<file path="src/rtl/if_pc_branch_unit_pkg.sv">
// ---------------------------------------------------------------------------
// if_pc_branch_unit_pkg
//   Shared definitions for the fetch-stage PC / branch unit:
//     fetchState_t     - fetch FSM states (FETCH, DISCARD)
//     PC_INCR          - sequential PC increment (one 32-bit instruction)
//     DEFAULT_RESET_PC - default value loaded into the PC on reset
//   Optional feature macro used by this slice: BRANCH_DELAY_SLOT_EN
// ---------------------------------------------------------------------------
package if_pc_branch_unit_pkg;

   typedef enum logic {
      FETCH   = 1'b0,
      DISCARD = 1'b1
   } fetchState_t;

   localparam logic [31:0] PC_INCR          = 32'd4;
   localparam logic [31:0] DEFAULT_RESET_PC = 32'h0000_0000;

endpackage

</file>
<file path="src/rtl/if_next_pc_mux.sv">
// ---------------------------------------------------------------------------
// if_next_pc_mux
//   Purely combinational next-PC selector. Computes the branch and jump
//   targets and picks the highest-priority source:
//   taken branch > jump > sequential (PC + 4).
//   Also produces the raw redirect flush requests; the top qualifies them
//   with reset.
//
//   Configuration macro: BRANCH_DELAY_SLOT_EN
//     defined   : taken branch flushes IF/ID only, jump flushes nothing
//     undefined : taken branch flushes IF/ID and ID/EX, jump flushes IF/ID
//
//   Ports:
//     branchEx, bneEx, zeroEx  in   branch in EX, BNE sense, ALU zero flag
//     pcPlus4Ex                in   branch instruction's PC + 4
//     offsetEx                 in   sign-extended immediate << 2
//     jumpId                   in   J-type jump in ID
//     jumpTargetId             in   26-bit jump index
//     pcPlus4Id                in   jump instruction's PC + 4
//     pcPlus4If                in   current fetch PC + 4
//     taken                    out  branch condition resolved as taken
//     redirect                 out  taken branch or jump present
//     nextPc                   out  selected next PC
//     flushIfId, flushIdEx     out  flush requests caused by the redirect
// ---------------------------------------------------------------------------
module if_next_pc_mux
   import if_pc_branch_unit_pkg::*;
(
   input  logic        branchEx,
   input  logic        bneEx,
   input  logic        zeroEx,
   input  logic [31:0] pcPlus4Ex,
   input  logic [31:0] offsetEx,
   input  logic        jumpId,
   input  logic [25:0] jumpTargetId,
   input  logic [31:0] pcPlus4Id,
   input  logic [31:0] pcPlus4If,
   output logic        taken,
   output logic        redirect,
   output logic [31:0] nextPc,
   output logic        flushIfId,
   output logic        flushIdEx
);

   logic [31:0] branchTarget;
   logic [31:0] jumpTarget;

   // Target arithmetic. The branch add wraps modulo 2^32 on purpose; there
   // is no overflow reporting on address computation. The jump target keeps
   // the upper nibble of the jump's own PC + 4 (region-relative jump).
   always_comb begin
      branchTarget = pcPlus4Ex + offsetEx;
      jumpTarget   = {pcPlus4Id[31:28], jumpTargetId, 2'b00};
      taken        = branchEx & (zeroEx ^ bneEx);
      redirect     = taken | jumpId;
   end

   // Priority selection. A branch in EX is older than a jump in ID, so when
   // both are present the jump is on the wrong path and the branch wins.
   always_comb begin
      nextPc = pcPlus4If;
      if (taken) begin
         nextPc = branchTarget;
      end else if (jumpId) begin
         nextPc = jumpTarget;
      end
   end

   // Flush requests raised by a redirect. With delay slots the instruction
   // behind a branch (already in ID) must survive, so only IF/ID is killed,
   // and a jump's delay slot is the instruction being fetched, so a jump
   // kills nothing. Without delay slots everything younger than the
   // redirecting instruction is squashed.
   always_comb begin
      flushIfId = 1'b0;
      flushIdEx = 1'b0;
`ifdef BRANCH_DELAY_SLOT_EN
      flushIfId = taken;
`else
      flushIfId = taken | jumpId;
      flushIdEx = taken;
`endif
   end

endmodule

</file>
<file path="src/rtl/if_pc_branch_unit.sv">
// ---------------------------------------------------------------------------
// if_pc_branch_unit
//   Fetch-stage program counter with branch / jump redirection and a small
//   FETCH/DISCARD FSM that throws away a fetch that was already in flight
//   when a redirect happened and the instruction memory was not yet ready.
//
//   Configuration macro: BRANCH_DELAY_SLOT_EN (changes the flush pattern,
//   see if_next_pc_mux).
//
//   Parameters:
//     RESET_PC                     PC value loaded on reset
//   Ports:
//     Clk                          in   clock, rising edge
//     Reset                        in   synchronous active-high reset
//     Stall_IF                     in   hazard hold of sequential advance
//     Branch_EX, Bne_EX, Zero_EX   in   branch in EX, BNE sense, zero flag
//     PC_Plus_4_EX                 in   branch instruction's PC + 4
//     Instruction_Shift_Left_2_EX  in   branch offset (imm << 2)
//     Jump_ID, Jump_Target_ID      in   J-type jump in ID and its index
//     PC_Plus_4_ID                 in   jump instruction's PC + 4
//     IMem_Ready                   in   instruction memory completes fetch
//     PC_IF, PC_Plus_4_IF          out  current fetch PC and PC + 4
//     IMem_Req                     out  fetch request
//     Flush_IF_ID, Flush_ID_EX     out  pipeline register flush pulses
//     Branch_Taken                 out  branch in EX resolved as taken
// ---------------------------------------------------------------------------
module if_pc_branch_unit
   import if_pc_branch_unit_pkg::*;
#(
   parameter logic [31:0] RESET_PC = DEFAULT_RESET_PC
)(
   input  logic        Clk,
   input  logic        Reset,
   input  logic        Stall_IF,
   input  logic        Branch_EX,
   input  logic        Bne_EX,
   input  logic        Zero_EX,
   input  logic [31:0] PC_Plus_4_EX,
   input  logic [31:0] Instruction_Shift_Left_2_EX,
   input  logic        Jump_ID,
   input  logic [25:0] Jump_Target_ID,
   input  logic [31:0] PC_Plus_4_ID,
   input  logic        IMem_Ready,
   output logic [31:0] PC_IF,
   output logic [31:0] PC_Plus_4_IF,
   output logic        IMem_Req,
   output logic        Flush_IF_ID,
   output logic        Flush_ID_EX,
   output logic        Branch_Taken
);

   fetchState_t state;
   fetchState_t nextState;
   logic [31:0] pcReg;
   logic [31:0] pcNext;
   logic [31:0] pcPlus4;
   logic [31:0] muxPc;
   logic        taken;
   logic        redirect;
   logic        redirectFlushIfId;
   logic        redirectFlushIdEx;
   logic        discardFlush;

   assign pcPlus4 = pcReg + PC_INCR;

   if_next_pc_mux nextPcMux (
      .branchEx     (Branch_EX),
      .bneEx        (Bne_EX),
      .zeroEx       (Zero_EX),
      .pcPlus4Ex    (PC_Plus_4_EX),
      .offsetEx     (Instruction_Shift_Left_2_EX),
      .jumpId       (Jump_ID),
      .jumpTargetId (Jump_Target_ID),
      .pcPlus4Id    (PC_Plus_4_ID),
      .pcPlus4If    (pcPlus4),
      .taken        (taken),
      .redirect     (redirect),
      .nextPc       (muxPc),
      .flushIfId    (redirectFlushIfId),
      .flushIdEx    (redirectFlushIdEx)
   );

   // State and PC register. Reset wins over everything, including a
   // redirect in the same cycle, and drops any pending discard so no stale
   // flush pulse appears after release.
   always_ff @(posedge Clk) begin
      if (Reset) begin
         state <= FETCH;
         pcReg <= RESET_PC;
      end else begin
         state <= nextState;
         pcReg <= pcNext;
      end
   end

   // Next-state / next-PC logic.
   // FETCH: a redirect always loads its target (a stall cannot block it).
   //   If memory was not ready the fetch of the old PC is still in flight,
   //   so we go to DISCARD to drop it when it finally completes. Without a
   //   redirect the PC only moves on a completed, unstalled fetch.
   // DISCARD: the PC already points at the target and holds; the completing
   //   stale fetch is flushed and we return to FETCH. A further redirect
   //   replaces the target and keeps us discarding.
   always_comb begin
      nextState    = state;
      pcNext       = pcReg;
      discardFlush = 1'b0;
      case (state)
         FETCH: begin
            if (redirect) begin
               pcNext = muxPc;
               if (!IMem_Ready) begin
                  nextState = DISCARD;
               end
            end else if (IMem_Ready && !Stall_IF) begin
               pcNext = pcPlus4;
            end
         end
         DISCARD: begin
            discardFlush = IMem_Ready;
            if (redirect) begin
               pcNext    = muxPc;
               nextState = DISCARD;
            end else if (IMem_Ready) begin
               nextState = FETCH;
            end
         end
      endcase
   end

   // Outputs. Flushes are combinational pulses in the cycle the redirect
   // (or discard completion) is decided and are suppressed under reset.
   // Branch_Taken is the raw branch condition.
   always_comb begin
      PC_IF        = pcReg;
      PC_Plus_4_IF = pcPlus4;
      IMem_Req     = ~Reset;
      Branch_Taken = taken;
      Flush_IF_ID  = ~Reset & (redirectFlushIfId | discardFlush);
      Flush_ID_EX  = ~Reset & redirectFlushIdEx;
   end

endmodule

</file>
<file path="config.mk">
export PLATFORM = ihp-sg13g2
export DESIGN_NAME = if_pc_branch_unit
export DESIGN_NICKNAME = d
export VERILOG_FILES = /design/src/rtl/if_pc_branch_unit_pkg.sv /design/src/rtl/if_next_pc_mux.sv /design/src/rtl/if_pc_branch_unit.sv
export SDC_FILE = /design/constraint.sdc
export NUM_CORES = 1
export LEC_CHECK = 0
export ABC_AREA = 1
export BUFFER_PORTS_ARGS = -buffer_cell sg13g2_buf_4
export CORE_ASPECT_RATIO = 0.8
export CORE_MARGIN = 30
export CORE_UTILIZATION = 46
export CTS_CLUSTER_DIAMETER = 200
export DETAILED_ROUTE_END_ITERATION = 8
export PLACE_DENSITY = 0.87
export SETUP_SLACK_MARGIN = 0.4
export SLEW_MARGIN = 20
export SYNTH_ARGS = -nofsm -noshare
export SYNTH_HDL_FRONTEND = slang
export SYNTH_HIERARCHICAL = 1
export SYNTH_SLANG_ARGS = --single-unit
</file>
<file path="constraint.sdc">
create_clock -name Clk -period 3.1 [get_ports Clk]
set_input_delay 0.155 -clock Clk [delete_from_list [all_inputs] [get_ports Clk]]
set_output_delay 0.155 -clock Clk [all_outputs]
set_load 0.005 [all_outputs]
</file>
==> results.cfg, run 1 <==
[drt]
topRoutingLayerUsed = Metal4
dr_wl_metal3_um = 10200
wl_metal4_um = 913
drt.antenna.violating_nets = 0
wl_per_cell_um = 24.2
viasPerCell = 5.37
routedLengthmetal2_um = 12400
num_vias = 5214
dr.pass1.iters = 5
drtIter0Drc = 309
drc = 0
drt-total-wl_um = 23500

[die]
die_w_um = 200
tap_cells = 0
std_cell_rows = 29
core_um2 = 15400
io_pins = 198
fp.dieArea_um2 = 34500
initial_core_util_pct = 47.2
die_y_um = 172

[global_route]
grt-ovfl-total = 0
grt_antenna_before_repair = 0
grt_max_degree = 9
grt_pass1_vias = 4967
grt_pass1_wl_um = 33500
grtUsageTotal_pct = 8.52

[hold_path]
hold_class = in2reg

[synth]
synth_commonest_cells = 110 x a21oi_1, 105 x nand2_1, 83 x inv_1, 66 x o21ai_1, 53 x nor2b_1
synth.most_common_cell = a21oi_1
synth_top_flop_cell = dfrbpq_1
synth.distinct_cells = 28
synth_top_area_cell = dfrbpq_1
syn_area_um2 = 7260
synth_top_area_share_pct = 22.3
synth.area.top_cells = dfrbpq_1 22%, a21oi_1 14%, nand2_1 10%, o21ai_1 8.2%, nor2b_1 6.6%
ys_warn_count = 4
synthCells = 667
ys_seq_area_share_pct = 22.3
ys_ff_latch = 33
syn_avg_cell_area_um2 = 10.9

[placed_design]
place_area_um2 = 10100
post-place-ws_ns = -0.142
gp_congestion = 0.589
portBuffers = 169
dp_hpwl_um = 19500

[worst_setup_path]
worstPathMaxFanout = 3
cp_num_buf_inv = 2
worst_path_max_delay_cell = o21ai_1
cp_top_family = simple AND/OR/NAND/NOR gates
path_class = in2reg
cp.required_ns = 3.13
crit_top_cell = nand2_2
start_kind = primary input
end_kind = register
r2r_slack_ns = 0.18
slowest_delay_ns = 0.14
cp.arrival_ns = 3.08

[clock_network]
cts_sinks = 33
cts_root_buf = buf_8
ctsHoldBuffers = 0
cts_htree_levels = 3
cts_tree = built
clkLatencyLatePin_ns = 0.17
clk_pin_slew_worst_paths_ns = 0.03
clockBufferDepth = 2
numCtsBuffers = 9

[run]
max_cap_violations = 0

[sta]
hold_violations = 0
finalCritPeriodShare_pct = 98.1
worst_pin_slew_ns = 0.370
min_period_ns = 3.04
final_max_slew_viol_count = 0
finalSetupViolCount = 0
rsz0062_at_grt = yes
setup_slack_ns = 0.0578
fmax_mhz = 329
drv_fanout = 0
slew_headroom_pct = 85.2
worst_hold_slack_ns = 0.222
clock-skew-final_ns = 0.00198

[power_and_ir_drop]
finalPower_mw = 1.64
p_per_area_nw_per_um2 = 150
vdd_drop_max_mv = 2.85
p_leak_nw = 355

[finish]
regArea_um2 = 1620
antenna_cells = 0
areaGrowthSynthToFinish_pct = 50.7
drive_above_1_share_pct = 25.1
num-fill-cells = 817
fin_area_um2 = 10900
multiInputGateArea_um2 = 4970
final_nets = 1096

[outcome]
status = completed
routing by layer:
| metal | track usage (%) | up-vias |
|---|---|---|
| Metal4 | 0 | 0 |
| Metal2 | 21.4 | 2288 |
| Metal3 | 13.6 | 177 |
| Metal1 | - | 2749 |
| Metal5 | 0 | - |
final timing paths:
path / from / to / cells past startpoint
max: Instruction_Shift_Left_2_EX[0] / PC_IF[29]$_SDFFE_PP0P_ / 39
min: IMem_Ready / state$_SDFF_PP0_ / 3
max reg2reg: PC_IF[3]$_SDFFE_PP0P_ / PC_IF[4]$_SDFFE_PP0P_ / 33
min reg2reg: PC_IF[15]$_SDFFE_PP0P_ / PC_IF[15]$_SDFFE_PP0P_ / 2
sequential cells by signal, indices dropped and copies added (netlist names):
signal	count
PC_IF	32
state	1
logic make-up (layout without fill, tap and decap cells):
family,after synthesis,count (layout),synth area share (%)
other cells,1,33,0.100
xor+xnor,50,50,10.0
simple gates,280,280,33.8
compound gates,185,185,23.7
flops,33,33,22.3
buf+inv,118,390,10.2
final cells by class:
cell class | count | share of cell area, %
tie cells | 33 | 2.19
clock inverters | 7 | 0.348
repair buffers | 290 | 31.0
clock buffers | 9 | 1.94
flip-flops and latches | 33 | 14.8
multi-input cells | 515 | 45.4
inverters | 84 | 4.24
placed cells by master (no fill, tap or decap), types with 3 or more instances in the layout:
cell type / netlist / layout
buf_1: 31 / 116
nand2_1: 105 / 100
dfrbpq_1: 33 / 30
nor3_2: 5 / 5
dfrbpq_2: 0 / 3
inv_2: 1 / 4
nand2b_1: 26 / 26
nand2_2: 31 / 36
inv_1: 83 / 87
nand4_1: 5 / 5
and2_1: 3 / 3
buf_4: 0 / 167
nor2_1: 10 / 9
nand3_1: 23 / 23
xnor2_1: 26 / 26
a221oi_1: 6 / 6
nor2b_1: 53 / 53
a21oi_2: 0 / 10
buf_8: 2 / 11
o21ai_1: 66 / 66
buf_2: 1 / 4
tiehi: 1 / 33
or2_1: 12 / 12
xor2_1: 24 / 24
a21oi_1: 110 / 100
power breakdown:
| part | internal, mW | switching (mW) |
|---|---|---|
| clock | 0.220 | 0.131 |
| combinational | 0.320 | 0.304 |
| sequential | 0.633 | 0.0330 |
worst register-to-register path, delay by kind of cell (launching register included):
family / cells / stage delay [ns]
simple gates: 3 / 0.30
flops: 1 / 0.20
compound gates: 4 / 0.33
buf+inv: 25 / 1.80
xor+xnor: 1 / 0.16
through the flow:
step,setup TNS [ns],instances,util [%]
after floorplan,0,699,-
after global placement,-0.0414,898,66.0
after detailed placement,-0.543,898,66.0
after CTS,0,926,68.2
after global routing,-1.69,971,71.2
final,0,971,71.2
what timing repair did:
item,4_1_cts,5_1_grt
setup endpoints to repair,17,20
resized for setup,0,27
setup buffers,12,45
pin swaps,5,23
Note: power is estimated with default switching activity, not from simulation.
==> run 2: changes to the inputs <==
--- a/config.mk
+++ b/config.mk
@@ -9,10 +9,10 @@
 export BUFFER_PORTS_ARGS = -buffer_cell sg13g2_buf_4
 export CORE_ASPECT_RATIO = 0.8
 export CORE_MARGIN = 30
-export CORE_UTILIZATION = 46
+export CORE_UTILIZATION = 34
 export CTS_CLUSTER_DIAMETER = 200
 export DETAILED_ROUTE_END_ITERATION = 8
-export PLACE_DENSITY = 0.87
+export PLACE_DENSITY = 0.69
 export SETUP_SLACK_MARGIN = 0.4
 export SLEW_MARGIN = 20
 export SYNTH_ARGS = -nofsm -noshare
==> results.cfg, run 2 (synthesis gave the netlist of run 1 again) <==
[die]
io_pins = 198
die_y_um = 191
tap_cells = 0
core_um2 = 20900
std_cell_rows = 34
die_w_um = 223
fp.dieArea_um2 = 42600
initial_core_util_pct = 34.7

[placed_design]
portBuffers = 169
dp_hpwl_um = 19800
gp_congestion = 0.603

[hold_path]
hold_class = in2reg

[clock_network]
cts_htree_levels = 3
numCtsBuffers = 9
cts_sinks = 33
cts_root_buf = buf_8
cts_tree = built
clk_pin_slew_worst_paths_ns = 0.03
ctsHoldBuffers = 0
clockBufferDepth = 2
clkLatencyLatePin_ns = 0.17

[finish]
final_nets = 1300
areaGrowthSynthToFinish_pct = 80.2
final_common_cell = buf_1
drive_above_1_share_pct = 31.7
final_cell_mix = 219 x buf_1, 165 x buf_4, 93 x nand2_1, 86 x a21oi_1, 85 x buf_2
largest_reg_flops = 32
antenna_cells = 0

[worst_setup_path]
worstPathMaxFanout = 2
path_class = in2reg
cp.arrival_ns = 3.79
cp.required_ns = 3.15
crit_top_cell = buf_1
slowest_delay_ns = 0.11
start_kind = primary input
worst_path_max_delay_cell = buf_1
end_kind = register

[sta]
fmax_mhz = 267
drv_fanout = 0
final_max_slew_viol_count = 0
finalSetupViolCount = 17
clock-skew-final_ns = 0.00225
worst_pin_slew_ns = 0.293
rsz0062_at_grt = yes
hold_violations = 0
min_period_ns = 3.74
setup_slack_ns = -0.642
finalCritPeriodShare_pct = 121
slew_headroom_pct = 88.3
finalSetupTns_ns = -4.44

[power_and_ir_drop]
p_leak_nw = 596
vdd_drop_max_mv = 2.84
p_per_area_nw_per_um2 = 141
finalPower_mw = 1.84

[global_route]
grtUsageTotal_pct = 8.80
grt_pass1_wl_um = 42400
grt_max_degree = 9
grt_antenna_before_repair = 0
grt-ovfl-total = 0
grt_pass1_vias = 5896

[drt]
drc = 0
drt-total-wl_um = 30800
drt.antenna.violating_nets = 0
wl_per_cell_um = 26.2
drtIter0Drc = 444
num_vias = 6121
viasPerCell = 5.21
dr.pass1.iters = 4

[run]
max_cap_violations = 0

[outcome]
status = finished with violations
violations = negative setup slack
run 2: cell types whose count changed in the layout (fill, tap and decap cells not counted), sizes merged:
cell and change:
buf +204
run 2: cell type report:
cell class | instances | area (um^2)
Sequential cell | 33 | 1620
Clock buffer | 9 | 212
Clock inverter | 7 | 38.1
Fill cell | 1135 | 7830
Tie cell | 33 | 240
Multi-Input combinational cell | 515 | 5090
Timing Repair Buffer | 494 | 5410
Inverter | 84 | 472
run 2: worst paths after layout:
kind / from / to / slack [ns] / cells after the start
max: PC_Plus_4_EX[1] / PC_IF[1]$_SDFFE_PP0P_ / -0.64 / 49
min reg2reg: PC_IF[29]$_SDFFE_PP0P_ / PC_IF[29]$_SDFFE_PP0P_ / 0.33 / 2
min: Reset / PC_IF[11]$_SDFFE_PP0P_ / 0.14 / 2
max reg2reg: PC_IF[3]$_SDFFE_PP0P_ / PC_IF[30]$_SDFFE_PP0P_ / 0.34 / 21
run 2: through the flow:
| step | worst slack [ns] | hold WS, ns | cells | util, % | area (um^2) |
|---|---|---|---|---|---|
| floorplan | 0.177 | 0.288 | 699 | - | 7500 |
| global placement | 0.000861 | 0.322 | 906 | 48.7 | 10200 |
| detailed placement | -0.0553 | 0.322 | 906 | 48.7 | 10200 |
| CTS | 0.182 | 0.140 | 1152 | 58.4 | 12200 |
| global route | -0.669 | 0.138 | 1175 | 62.6 | 13100 |
| finish | -0.642 | 0.142 | 1175 | 62.6 | 13100 |
run 2: metal layers:
layer | up-vias | wire (um) | global-route usage [%]
Metal5 | - | 0 | 0
Metal4 | 0 | 3340 | 2.13
Metal3 | 319 | 12200 | 12.9
Metal2 | 2659 | 15200 | 21.5
Metal1 | 3143 | - | -
run 2: critical path: cells and delay by family:
family	cells	cell delay [ns]
buffers and inverters	44	3.24
AND/OR/NAND/NOR	2	0.13
AO/OA/AOI/OAI	3	0.23
run 2: power breakdown:
part	internal [mW]	switching, mW
clock	0.219	0.128
sequential	0.633	0.0317
combinational	0.441	0.387
total	1.29	0.547
run 2: repair_timing:
| action | in CTS | in global routing |
|---|---|---|
| pin swaps | 8 | 39 |
| gates resized for setup | 14 | 165 |
| endpoints found under the setup margin | 15 | 29 |
| setup buffers | 230 | 23 |
